--- src/rtl/irig_frame_sequencer_pkg.sv ---
// Shared types and constants for the IRIG-B frame sequencer.
// The year field (IRIG_YEAR_EN builds) uses FLD_YEAR and YEAR_MAX from here.
`timescale 1ns/1ps
package irig_frame_sequencer_pkg;

  typedef enum logic [1:0] {
    SYM_ZERO = 2'b00,
    SYM_ONE  = 2'b01,
    SYM_P    = 2'b10,
    SYM_BAD  = 2'b11
  } sym_e;

  typedef enum logic [1:0] {
    ST_HUNT,
    ST_SYNC_P,
    ST_FRAME
  } state_e;

  typedef enum logic [2:0] {
    FLD_SEC,
    FLD_MIN,
    FLD_HOUR,
    FLD_DAY,
    FLD_YEAR,
    FLD_NONE
  } field_e;

  // base is the frame position of weight bit 0 for the lane
  typedef struct packed {
    field_e     field;
    logic [1:0] digit;
    logic [6:0] base;
  } lane_t;

  localparam logic [1:0] DIGIT_NONE = 2'd3;
  localparam logic [5:0] SEC_MAX    = 6'd59;
  localparam logic [5:0] MIN_MAX    = 6'd59;
  localparam logic [4:0] HOUR_MAX   = 5'd23;
  localparam logic [8:0] DAY_MAX    = 9'd366;
  localparam logic [6:0] YEAR_MAX   = 7'd99;

  function automatic logic is_marker(input logic [6:0] pos);
    return (pos == 7'd0) || ((pos % 7'd10) == 7'd9);
  endfunction

endpackage

--- src/rtl/irig_frame_sequencer_if.sv ---
// Symbol input and bcd_decoder link of the IRIG-B frame sequencer.
`timescale 1ns/1ps
interface irig_frame_sequencer_if;
  logic       sym_valid;
  logic [1:0] sym;
  logic [2:0] bcd_bit_idx;
  logic [1:0] bcd_digit_idx;
  logic       bcd_bit;
  logic [8:0] bcd_value;

  modport master (
    output sym_valid, sym, bcd_value,
    input  bcd_bit_idx, bcd_digit_idx, bcd_bit
  );

  modport slave (
    input  sym_valid, sym, bcd_value,
    output bcd_bit_idx, bcd_digit_idx, bcd_bit
  );
endinterface

--- src/rtl/irig_frame_sequencer_field_map.sv ---
// Frame bit position -> field, BCD digit and weight bit.
// Year lanes (bits 50-58) exist only when IRIG_YEAR_EN is defined.
`timescale 1ns/1ps
module irig_frame_sequencer_field_map
  import irig_frame_sequencer_pkg::*;
(
  input  logic [6:0] pos,
  output field_e     field,
  output logic [2:0] bit_idx,
  output logic [1:0] digit_idx
);

  lane_t lane;

  always_comb begin
    lane = '{FLD_NONE, DIGIT_NONE, pos};
    if      (pos inside {[7'd1:7'd4]})   lane = '{FLD_SEC,  2'd0, 7'd1};
    else if (pos inside {[7'd6:7'd8]})   lane = '{FLD_SEC,  2'd1, 7'd6};
    else if (pos inside {[7'd10:7'd13]}) lane = '{FLD_MIN,  2'd0, 7'd10};
    else if (pos inside {[7'd15:7'd17]}) lane = '{FLD_MIN,  2'd1, 7'd15};
    else if (pos inside {[7'd20:7'd23]}) lane = '{FLD_HOUR, 2'd0, 7'd20};
    else if (pos inside {[7'd25:7'd26]}) lane = '{FLD_HOUR, 2'd1, 7'd25};
    else if (pos inside {[7'd30:7'd33]}) lane = '{FLD_DAY,  2'd0, 7'd30};
    else if (pos inside {[7'd35:7'd38]}) lane = '{FLD_DAY,  2'd1, 7'd35};
    else if (pos inside {[7'd40:7'd41]}) lane = '{FLD_DAY,  2'd2, 7'd40};
`ifdef IRIG_YEAR_EN
    else if (pos inside {[7'd50:7'd53]}) lane = '{FLD_YEAR, 2'd0, 7'd50};
    else if (pos inside {[7'd55:7'd58]}) lane = '{FLD_YEAR, 2'd1, 7'd55};
`endif
    field     = lane.field;
    digit_idx = lane.digit;
    bit_idx   = 3'(pos - lane.base);
  end

endmodule

--- src/rtl/irig_frame_sequencer.sv ---
// IRIG-B frame sequencer: finds P,P sync, steers bcd_decoder, publishes time-of-year.
// Define IRIG_YEAR_EN to add the year output and its range check.
`timescale 1ns/1ps
module irig_frame_sequencer
  import irig_frame_sequencer_pkg::*;
#(
  parameter int FRAME_BITS  = 100,
  parameter bit CHECK_RANGE = 1'b1
) (
  input  logic                  clk,
  input  logic                  rst_n,
  irig_frame_sequencer_if.slave bus,
  output logic [5:0]            sec,
  output logic [5:0]            min,
  output logic [4:0]            hour,
  output logic [8:0]            day,
`ifdef IRIG_YEAR_EN
  output logic [6:0]            year,
`endif
  output logic                  time_valid,
  output logic                  frame_err,
  output logic                  locked
);

  state_e     state;
  logic [6:0] cnt;
  logic [5:0] sec_acc, min_acc;
  logic [4:0] hour_acc;
  logic [8:0] day_acc;
  logic       ovf;
  field_e     field;
  logic [2:0] bit_idx;
  logic [1:0] digit_idx;
  logic       is_p, sym_bad, last_bit, start_frame, accumulate, add_ovf, range_ok;
  logic [6:0] sec_sum, min_sum;
  logic [5:0] hour_sum;
  logic [9:0] day_sum;
`ifdef IRIG_YEAR_EN
  logic [6:0] year_acc;
  logic [7:0] year_sum;
`endif

  irig_frame_sequencer_field_map u_field_map (
    .pos       (cnt),
    .field     (field),
    .bit_idx   (bit_idx),
    .digit_idx (digit_idx)
  );

  assign bus.bcd_bit_idx   = bit_idx;
  assign bus.bcd_digit_idx = digit_idx;
  assign bus.bcd_bit       = (state == ST_FRAME) && (bus.sym == SYM_ONE) && (digit_idx != DIGIT_NONE);

  // Accumulators are output-width; a carry out of any add is remembered so an
  // out-of-range field cannot wrap back into range before the frame-end check.
  always_comb begin
    is_p        = (bus.sym == SYM_P);
    sym_bad     = (bus.sym == SYM_BAD) || (is_p != is_marker(cnt));
    last_bit    = (cnt == 7'(FRAME_BITS - 1));
    start_frame = bus.sym_valid && is_p &&
                  ((state == ST_SYNC_P) || ((state == ST_FRAME) && (cnt == 7'd0)));
    accumulate  = bus.sym_valid && (state == ST_FRAME) && !sym_bad && (cnt != 7'd0) && !last_bit;
    sec_sum     = {1'b0, sec_acc}  + {1'b0, bus.bcd_value[5:0]};
    min_sum     = {1'b0, min_acc}  + {1'b0, bus.bcd_value[5:0]};
    hour_sum    = {1'b0, hour_acc} + {1'b0, bus.bcd_value[4:0]};
    day_sum     = {1'b0, day_acc}  + {1'b0, bus.bcd_value};
    add_ovf     = ((field == FLD_SEC)  && sec_sum[6])  || ((field == FLD_MIN) && min_sum[6]) ||
                  ((field == FLD_HOUR) && hour_sum[5]) || ((field == FLD_DAY) && day_sum[9]);
    range_ok    = !ovf && (sec_acc <= SEC_MAX) && (min_acc <= MIN_MAX) && (hour_acc <= HOUR_MAX) &&
                  (day_acc != 9'd0) && (day_acc <= DAY_MAX);
`ifdef IRIG_YEAR_EN
    year_sum    = {1'b0, year_acc} + {1'b0, bus.bcd_value[6:0]};
    add_ovf     = add_ovf || ((field == FLD_YEAR) && year_sum[7]);
    range_ok    = range_ok && (year_acc <= YEAR_MAX);
`endif
    if (!CHECK_RANGE) range_ok = 1'b1;
  end

  // After a good bit 99 the FSM stays in FRAME with the counter at 0, so the
  // next symbol must be the P that starts the following frame.
  always_ff @(posedge clk or negedge rst_n) begin
    if (!rst_n) begin
      state      <= ST_HUNT;
      cnt        <= '0;
      sec_acc    <= '0;
      min_acc    <= '0;
      hour_acc   <= '0;
      day_acc    <= '0;
      ovf        <= 1'b0;
      sec        <= '0;
      min        <= '0;
      hour       <= '0;
      day        <= '0;
`ifdef IRIG_YEAR_EN
      year_acc   <= '0;
      year       <= '0;
`endif
      time_valid <= 1'b0;
      frame_err  <= 1'b0;
      locked     <= 1'b0;
    end else begin
      time_valid <= 1'b0;
      frame_err  <= 1'b0;
      if (bus.sym_valid) begin
        case (state)
          ST_HUNT: if (is_p) state <= ST_SYNC_P;
          ST_SYNC_P: begin
            if (is_p) begin
              state  <= ST_FRAME;
              locked <= 1'b1;
              cnt    <= 7'd1;
            end else begin
              state  <= ST_HUNT;
            end
          end
          ST_FRAME: begin
            if (sym_bad) begin
              frame_err <= 1'b1;
              locked    <= 1'b0;
              cnt       <= '0;
              state     <= is_p ? ST_SYNC_P : ST_HUNT;
            end else if (cnt == 7'd0) begin
              cnt <= 7'd1;
            end else if (last_bit) begin
              cnt <= '0;
              if (range_ok) begin
                sec        <= sec_acc;
                min        <= min_acc;
                hour       <= hour_acc;
                day        <= day_acc;
`ifdef IRIG_YEAR_EN
                year       <= year_acc;
`endif
                time_valid <= 1'b1;
              end else begin
                frame_err <= 1'b1;
                locked    <= 1'b0;
                state     <= ST_SYNC_P;
              end
            end else begin
              cnt <= cnt + 7'd1;
            end
          end
          default: state <= ST_HUNT;
        endcase
      end
      if (start_frame) begin
        sec_acc  <= '0;
        min_acc  <= '0;
        hour_acc <= '0;
        day_acc  <= '0;
`ifdef IRIG_YEAR_EN
        year_acc <= '0;
`endif
        ovf      <= 1'b0;
      end else if (accumulate) begin
        case (field)
          FLD_SEC:  sec_acc  <= sec_sum[5:0];
          FLD_MIN:  min_acc  <= min_sum[5:0];
          FLD_HOUR: hour_acc <= hour_sum[4:0];
          FLD_DAY:  day_acc  <= day_sum[8:0];
`ifdef IRIG_YEAR_EN
          FLD_YEAR: year_acc <= year_sum[6:0];
`endif
          default: ;
        endcase
        ovf <= ovf | add_ovf;
      end
    end
  end

endmodule

--- src/flat_wrapper.sv ---
// flat-port wrapper written by rule: the top's interface ports become plain ports
module irig_frame_sequencer_flat import irig_frame_sequencer_pkg::*;
#(
  parameter int FRAME_BITS  = 100,
  parameter bit CHECK_RANGE = 1'b1
)
  (clk, rst_n, sec, min, hour, day, time_valid, frame_err, locked, bus_sym_valid, bus_sym, bus_bcd_value, bus_bcd_bit_idx, bus_bcd_digit_idx, bus_bcd_bit);
  irig_frame_sequencer_if bus_i ();
  input  logic clk;
  input  logic rst_n;
  output logic [5:0] sec;
  output logic [5:0] min;
  output logic [4:0] hour;
  output logic [8:0] day;
  output logic time_valid;
  output logic frame_err;
  output logic locked;
  input wire logic [$bits(bus_i.sym_valid)-1:0] bus_sym_valid;
  input wire logic [$bits(bus_i.sym)-1:0] bus_sym;
  input wire logic [$bits(bus_i.bcd_value)-1:0] bus_bcd_value;
  output wire logic [$bits(bus_i.bcd_bit_idx)-1:0] bus_bcd_bit_idx;
  output wire logic [$bits(bus_i.bcd_digit_idx)-1:0] bus_bcd_digit_idx;
  output wire logic [$bits(bus_i.bcd_bit)-1:0] bus_bcd_bit;
  assign bus_i.sym_valid = bus_sym_valid;
  assign bus_i.sym = bus_sym;
  assign bus_i.bcd_value = bus_bcd_value;
  assign bus_bcd_bit_idx = bus_i.bcd_bit_idx;
  assign bus_bcd_digit_idx = bus_i.bcd_digit_idx;
  assign bus_bcd_bit = bus_i.bcd_bit;
  irig_frame_sequencer #(.FRAME_BITS(FRAME_BITS), .CHECK_RANGE(CHECK_RANGE)) u_core (.clk(clk), .rst_n(rst_n), .bus(bus_i), .sec(sec), .min(min), .hour(hour), .day(day), .time_valid(time_valid), .frame_err(frame_err), .locked(locked));
endmodule
--- config.mk ---
export PLATFORM = ihp-sg13g2
export DESIGN_NAME = irig_frame_sequencer_flat
export DESIGN_NICKNAME = d
export VERILOG_FILES = /design/src/rtl/irig_frame_sequencer_pkg.sv /design/src/rtl/irig_frame_sequencer_if.sv /design/src/rtl/irig_frame_sequencer_field_map.sv /design/src/rtl/irig_frame_sequencer.sv /design/src/flat_wrapper.sv
export SDC_FILE = /design/constraint.sdc
export NUM_CORES = 1
export LEC_CHECK = 0
export ABC_AREA = 0
export BUFFER_PORTS_ARGS = -buffer_cell sg13g2_buf_2
export CORE_UTILIZATION = 49
export CTS_BUF_LIST = sg13g2_buf_8
export CTS_CLUSTER_DIAMETER = 150
export CTS_CLUSTER_SIZE = 7
export DETAILED_ROUTE_END_ITERATION = 8
export PLACE_DENSITY = 0.77
export SYNTH_ARGS = -nofsm -noshare
export SYNTH_HDL_FRONTEND = slang
export SYNTH_SLANG_ARGS = --single-unit
--- constraint.sdc ---
create_clock -name clk -period 1.78 [get_ports clk]
set_input_delay 0.267 -clock clk [delete_from_list [all_inputs] [get_ports clk]]
set_output_delay 0.267 -clock clk [all_outputs]
set_load 0.005 [all_outputs]
==> impl_metrics.tcl, run 1 <==
set metrics [dict create \
    postLayoutCoreUtil_pct 60.14 \
    synth_nets 551 \
    drc 0 \
    synth_seq_cells 65 \
    p_comb_share_pct 22.1 \
    fin_crit_ns 1.772 \
    synth_most_common_cell "dfrbpq_1" \
    top_layer_used "Metal5" \
    hp-start "bus_sym_valid" \
    drv_cap 0 \
    cts.path.max_buffers 2 \
    clock.fmax_mhz 564.5 \
    slowest_stage "dfrbpq_2" \
    drv_fanout 1 \
    p_leak_nw 454.1 \
    fillCellCount 843 \
    numPortBuffers 47 \
    fin_cells 689 \
    metal2Wirelength_mm 8.721 \
    worst_slew_pin_slew_ns 0.3305 \
    power_frac_seq_pct 51.0 \
    setup_viol 0 \
    grt_pass1_wl_mm 25.75 \
    slew_viol_final 0 \
    rr_startpoint "u_core.cnt[4]" \
    ys.flop_type "dfrbpq_1" \
    cts_tree "built" \
    synth_top_area_share_pct 39.54 \
    holdBufCountCts 0 \
    drive_gt1_share_pct 19.16 \
    fp.dieArea_um2 26640 \
    num_vias 4392 \
    nWellTaps 0 \
    synth_area_leaders "dfrbpq_1, mux2_1, o21ai_1, nor2_1, xnor2_1" \
    ios 49 \
    ir_drop_v 0.006095 \
    insertion_delay_ns 0.23 \
    power.density_nw_per_um2 445.2 \
    hpwlAfterDp_mm 12.23 \
    fin_worst_skew_ns 0.005161 \
    dr_wl_metal3_mm 6.863 \
    ys_seq_area_share_pct 39.54 \
    grt_pass1_vias 4112 \
    start_util_pct 50.57 \
    clkSinkCount 65 \
    syn-cell-area_um2 8054 \
    rsz0062_at_grt "true" \
    wl_metal4_mm 1.176 \
    violations "fanout limit" \
    synthCells 537 \
    swShare_pct 24.27 \
    finalCritPeriodShare_pct 99.52 \
    dp.cells 603 \
    max-slew-margin-rel_pct 86.82 \
    vias_per_cell 6.374 \
    drt_iter0_drc 327 \
    path_max_fanout 4 \
    first_pass_iters 5 \
    critPathLaunchType "register" \
    synth_cell_types 37 \
    core-area_um2 15930 \
    cp.required_ns 1.51 \
    num_rows 33 \
    dieWidth_um 163.2 \
    crit_chain "nand2_2 > buf_2 > or3_1 > a21o_1 > o21ai_1 > a22oi_1 > o21ai_1 > nand2_1 > xnor2_1 > buf_2" \
    crit_start "u_core.cnt[4]" \
    ys_warn_count 1 \
    grtUsageTotal_pct 8.394 \
    internal_power_mw 3.229 \
    grt_max_degree 17 \
    areaGrowthSynthToFinish_pct 18.92 \
    p_clk_share_pct 26.9 \
    worstSetupPathType "reg2out" \
    fin_nets 690 \
    antenna_left 0 \
    gp_congestion 0.5012 \
    cts_max_level 4 \
    cts_inserted_buffers 17 \
    yosysTopAreaCell "dfrbpq_1" \
    min_path_type "in2reg" \
    wl_per_cell_um 24.33 \
    switchingPower_mw 1.035 \
    fp.dieH_um 163.2 \
    cts_root_buf "buf_8" \
    clkTransAtPathRegs_ns 0.03 \
    antenna_found_initial 0 \
    antenna_cells 0 \
    hold_viol 0 \
    wirelength_mm 16.77 \
    end_kind "primary output" \
    syn_area_per_cell_um2 15.00 \
    grt_overflow 0 \
    cp.arrival_ns 1.50 \
    critical_path.max_stage_delay_ns 0.20 \
    synth_common_cells "dfrbpq_1, nor2_1, o21ai_1" \
    outcome "finished with violations" \
]
==> flip-flops by register name, summed over array words and instances (netlist names) <==
register and flops:
u_core.day 9, u_core.day_acc 9, u_core.cnt 7, u_core.min 6, u_core.min_acc 6, u_core.sec 6, u_core.sec_acc 6, u_core.hour 5
u_core.hour_acc 5, u_core.state 2, u_core.frame_err 1, u_core.locked 1, u_core.ovf 1, u_core.time_valid 1
==> cells by family (layout without fill, tap and decap cells) <==
| logic type | count (synthesis) | after routing | synth area share (%) |
|---|---|---|---|
| buffers and inverters | 59 | 211 | 7.434 |
| XOR/XNOR | 41 | 41 | 7.389 |
| AO/OA/AOI/OAI | 115 | 115 | 13.96 |
| multiplexers | 29 | 29 | 6.533 |
| other | 1 | 1 | 0.09011 |
| AND/OR/NAND/NOR | 227 | 227 | 25.05 |
| flip-flops | 65 | 65 | 39.54 |
==> worst paths after layout <==
path / cells after the start / to / slack [ns]
min in group asynchronous: 1 / u_core.day[4] / 0.32
max in group asynchronous: 3 / u_core.cnt[4] / 0.99
hold reg to reg: 1 / u_core.min[2] / 0.31
setup / recovery: 10 / bus_bcd_bit_idx[0] / 0.008
hold / removal: 3 / u_core.state[0] / 0.30
setup reg to reg: 12 / u_core.day_acc[5] / 0.06
==> cells in the final DEF, fill, tap and decap left out, types with 2 or more instances in the layout <==
cell,n
or2_1,15
o21ai_1,52
buf_2,72
inv_1,29
nor2b_1,6
buf_1,81
xor2_1,14
a21oi_2,4
nand2_1,44
nand3_1,16
nor3_2,2
nor2b_2,4
nand2b_2,2
nor4_2,4
dfrbpq_2,6
nor2_2,5
nand3b_1,2
inv_2,2
nor4_1,8
or3_1,16
a22oi_1,7
a21o_1,10
a221oi_1,4
dfrbpq_1,59
a21oi_1,38
buf_4,4
and3_1,3
and2_1,11
nor2_1,57
nand2_2,4
buf_8,23
nand2b_1,7
nor3_1,10
or4_1,2
nand4_1,8
xnor2_1,27
mux2_1,29
==> repair_timing <==
item | 4_1_cts | 5_1_grt
gates resized for setup | 18 | 30
pin swaps | 6 | 23
endpoints found under the setup margin | 3 | 52
setup buffers | 29 | 28
==> stage by stage <==
step	setup TNS [ns]	total power, mW	instance area, um2	hold slack [ns]	worst slack (ns)
after floorplan	0	2.755	8054	0.2872	0.1700
after global placement	0	2.947	8475	0.3072	0.05910
after detailed placement	0	2.971	8475	0.3085	0.01601
after CTS	0	4.166	9221	0.2932	0.008590
after global routing	-0.3841	4.441	9578	0.2854	-0.08586
final	0	4.264	9578	0.3049	0.008456
==> cell type report <==
class / instances / area [um2] / area share, %
clock inverters: 15 / 81.65 / 0.8524
multi-input cells: 412 / 4362 / 45.54
inverters: 16 / 90.72 / 0.9471
clock buffers: 17 / 401.0 / 4.186
repair buffers: 163 / 1441 / 15.04
flip-flops and latches: 65 / 3195 / 33.36
tie cells: 1 / 7.258 / 0.07577
==> power by group through the flow <==
| stage | combinational [mW] | sequential (mW) | clock [mW] |
|---|---|---|---|
| finish | 0.944 | 2.17 | 1.15 |
| detailed placement | 0.768 | 2.20 | 0 |
| global route | 1.02 | 2.18 | 1.24 |
| global placement | 0.746 | 2.20 | 0 |
| floorplan | 0.600 | 2.16 | 0 |
| CTS | 0.821 | 2.18 | 1.16 |
==> layer usage <==
metal	track usage, %	up-vias
Metal3	12.24	236
Metal2	22.42	1979
Metal5	0	-
Metal4	0.06894	2
Metal1	-	2175
==> worst max-delay path: cells and delay by family (launching register included) <==
kind / cells / cell delay, ns
flip-flops: 1 / 0.20
AO/OA/AOI/OAI: 4 / 0.47
AND/OR/NAND/NOR: 3 / 0.32
buffers and inverters: 2 / 0.18
XOR/XNOR: 1 / 0.11
No activity file was read; power rests on OpenSTA's default activity.
==> inputs of run 2 (changes only) <==
--- a/config.mk
+++ b/config.mk
@@ -13,6 +13,7 @@
 export CTS_CLUSTER_SIZE = 7
 export DETAILED_ROUTE_END_ITERATION = 8
 export PLACE_DENSITY = 0.77
+export REMOVE_ABC_BUFFERS = 1
 export SYNTH_ARGS = -nofsm -noshare
 export SYNTH_HDL_FRONTEND = slang
 export SYNTH_SLANG_ARGS = --single-unit
==> run 2 against run 1 <==
The flow still finishes with violations (fanout limit); via count fell by 2.2%; combinational power fell by 3.5%; sequential cell count did not move; setup slack improved by 0.030 ns; sequential share of layout area rose by 0.53 points.
==> impl_metrics.tcl, run 2 (synthesized netlist as in run 1, its figures left out) <==
set metrics [dict create \
    fp.dieArea_um2 26640 \
    hold_viol 0 \
    crit_chain "buf_8 > nand2_2 > buf_2 > or3_1 > a21o_1 > o21ai_1 > a22oi_1 > o21ai_1 > a21oi_1 > xnor2_1 > buf_2" \
    core-area_um2 15930 \
    nWellTaps 0 \
    num_rows 33 \
    max-slew-margin-rel_pct 87.82 \
    clkSinkCount 65 \
    outcome "finished with violations" \
    reg_top3 "u_core.day (9), u_core.day_acc (9), u_core.cnt (7)" \
    grt_overflow 0 \
    insertion_delay_ns 0.23 \
    slew_viol_final 0 \
    pre_cts_slack_ns 0.01768 \
    ios 49 \
    worst_slew_pin_slew_ns 0.3055 \
    clkTransAtPathRegs_ns 0.03 \
    finalCritPeriodShare_pct 97.82 \
    power.density_nw_per_um2 450.5 \
    total_power_mw 4.248 \
    drv_fanout 1 \
    critPathLaunchType "register" \
    wl_per_cell_um 24.63 \
    critical_path.max_stage_delay_ns 0.21 \
    cts.path.max_buffers 2 \
    final_common_cell "buf_1" \
    num_vias 4297 \
    first_pass_iters 4 \
    critPathBufInv 3 \
    areaGrowthSynthToFinish_pct 17.05 \
    critPathTopFamily "compound AO/OA/AOI/OAI gates" \
    end_kind "primary output" \
    p_leak_nw 462.2 \
    antenna_left 0 \
    rsz0062_at_grt "true" \
    fin_worst_skew_ns 0.01229 \
    start_util_pct 50.57 \
    hpwlAfterDp_mm 12.44 \
    hold_ws_ns 0.2412 \
    wirelength_mm 16.46 \
    violations "fanout limit" \
    drive_gt1_share_pct 17.51 \
    numPortBuffers 47 \
    final_cell_mix "buf_1, buf_2, dfrbpq_1" \
    grtUsageTotal_pct 8.450 \
    fin_crit_ns 1.741 \
    cp.arrival_ns 1.47 \
    path_max_fanout 5 \
    dieWidth_um 163.2 \
    antenna_cells 0 \
    seq_area_um2 3195 \
    min_path_type "in2async" \
    clock.fmax_mhz 574.3 \
    multi_input_area_um2 4329 \
    drv_cap 0 \
    vias_per_cell 6.433 \
    worstSetupPathType "reg2out" \
    cp.required_ns 1.51 \
    antenna_found_initial 0 \
    fillCellCount 840 \
    grt_pass1_wl_mm 26.25 \
    cts_inserted_buffers 17 \
    ir_drop_v 0.01310 \
    cts_max_level 4 \
    fin_nets 669 \
    grt_max_degree 17 \
    gp_congestion 0.4758 \
    cts_root_buf "buf_8" \
    holdBufCountCts 0 \
    grt_pass1_vias 4128 \
    drc 0 \
    fp.dieH_um 163.2 \
    drt_iter0_drc 264 \
    cts_tree "built" \
    slowest_stage "dfrbpq_2" \
    setup_ws_ns 0.03886 \
    setup_viol 0 \
]
-- run 2: cell count changes in the layout (fill, tap and decap cells not counted), moves of 3 or more --
cell     before  now
buf_1        81   69
buf_2        72   60
buf_8        23   27
nor2b_1       6    9
nor2b_2       4    1
-- run 2: worst register-to-register path: stages, from the launching register on --
cell,delay (ns)
dfrbpq_2,0.22
buf_1,0.09
nor2b_1,0.14
a22oi_1,0.13
o21ai_1,0.12
or4_1,0.15
and4_1,0.18
buf_2,0.11
nand2_2,0.08
buf_4,0.11
or3_1,0.15
a21oi_1,0.08
-- run 2: layout make-up --
class	count	area share, %
multi-input cells	412	45.92
flip-flops and latches	65	33.89
repair buffers	142	14.05
clock buffers	17	4.253
inverters	16	0.9430
clock inverters	15	0.8661
tie cells	1	0.07698
-- run 2: power by group --
group          internal [mW]  total (mW)  switching [mW]
Sequential              2.10        2.18          0.0820
Combinational          0.409       0.911           0.503
Clock                  0.719        1.15           0.435
Total                   3.23        4.25            1.02
-- run 2: stage by stage --
| step | setup TNS [ns] | instance area, um2 | instances | utilization [%] |
|---|---|---|---|---|
| final | 0 | 9428 | 668 | 59.19 |
| after global placement | 0 | 8568 | 611 | 53.79 |
| after detailed placement | 0 | 8582 | 613 | 53.88 |
| after floorplan | -6.594 | 7544 | 494 | - |
| after CTS | 0 | 9192 | 650 | 57.71 |
| after global routing | -0.2009 | 9428 | 668 | 59.19 |
-- run 2: final timing paths --
kind / cells after the start / to / slack (ns) / startpoint
worst max-delay path: 11 / bus_bcd_bit_idx[1] / 0.04 / u_core.cnt[3]
worst min-delay path: 1 / u_core.min[0] / 0.24 / rst_n
worst max register to register: 11 / u_core.day_acc[2] / 0.08 / u_core.cnt[2]
worst min register to register: 1 / u_core.min[4] / 0.31 / u_core.min[4]
max in group asynchronous: 3 / u_core.day_acc[0] / 0.98 / rst_n
min in group clk: 3 / u_core.state[0] / 0.30 / bus_sym_valid
-- run 2: what timing repair did --
item / in CTS / in global routing
resized for setup: 20 / 21
setup buffers: 5 / 18
pin swaps: 4 / 14
endpoints found under the setup margin: 3 / 40
-- run 2: metal layers --
layer / routed length (um) / track usage, % / vias up
Metal2: 8793 / 22.79 / 1969
Metal4: 1008 / 0.2758 / 0
Metal3: 6653 / 12.01 / 195
Metal1: - / - / 2133
Metal5: 0 / 0 / -
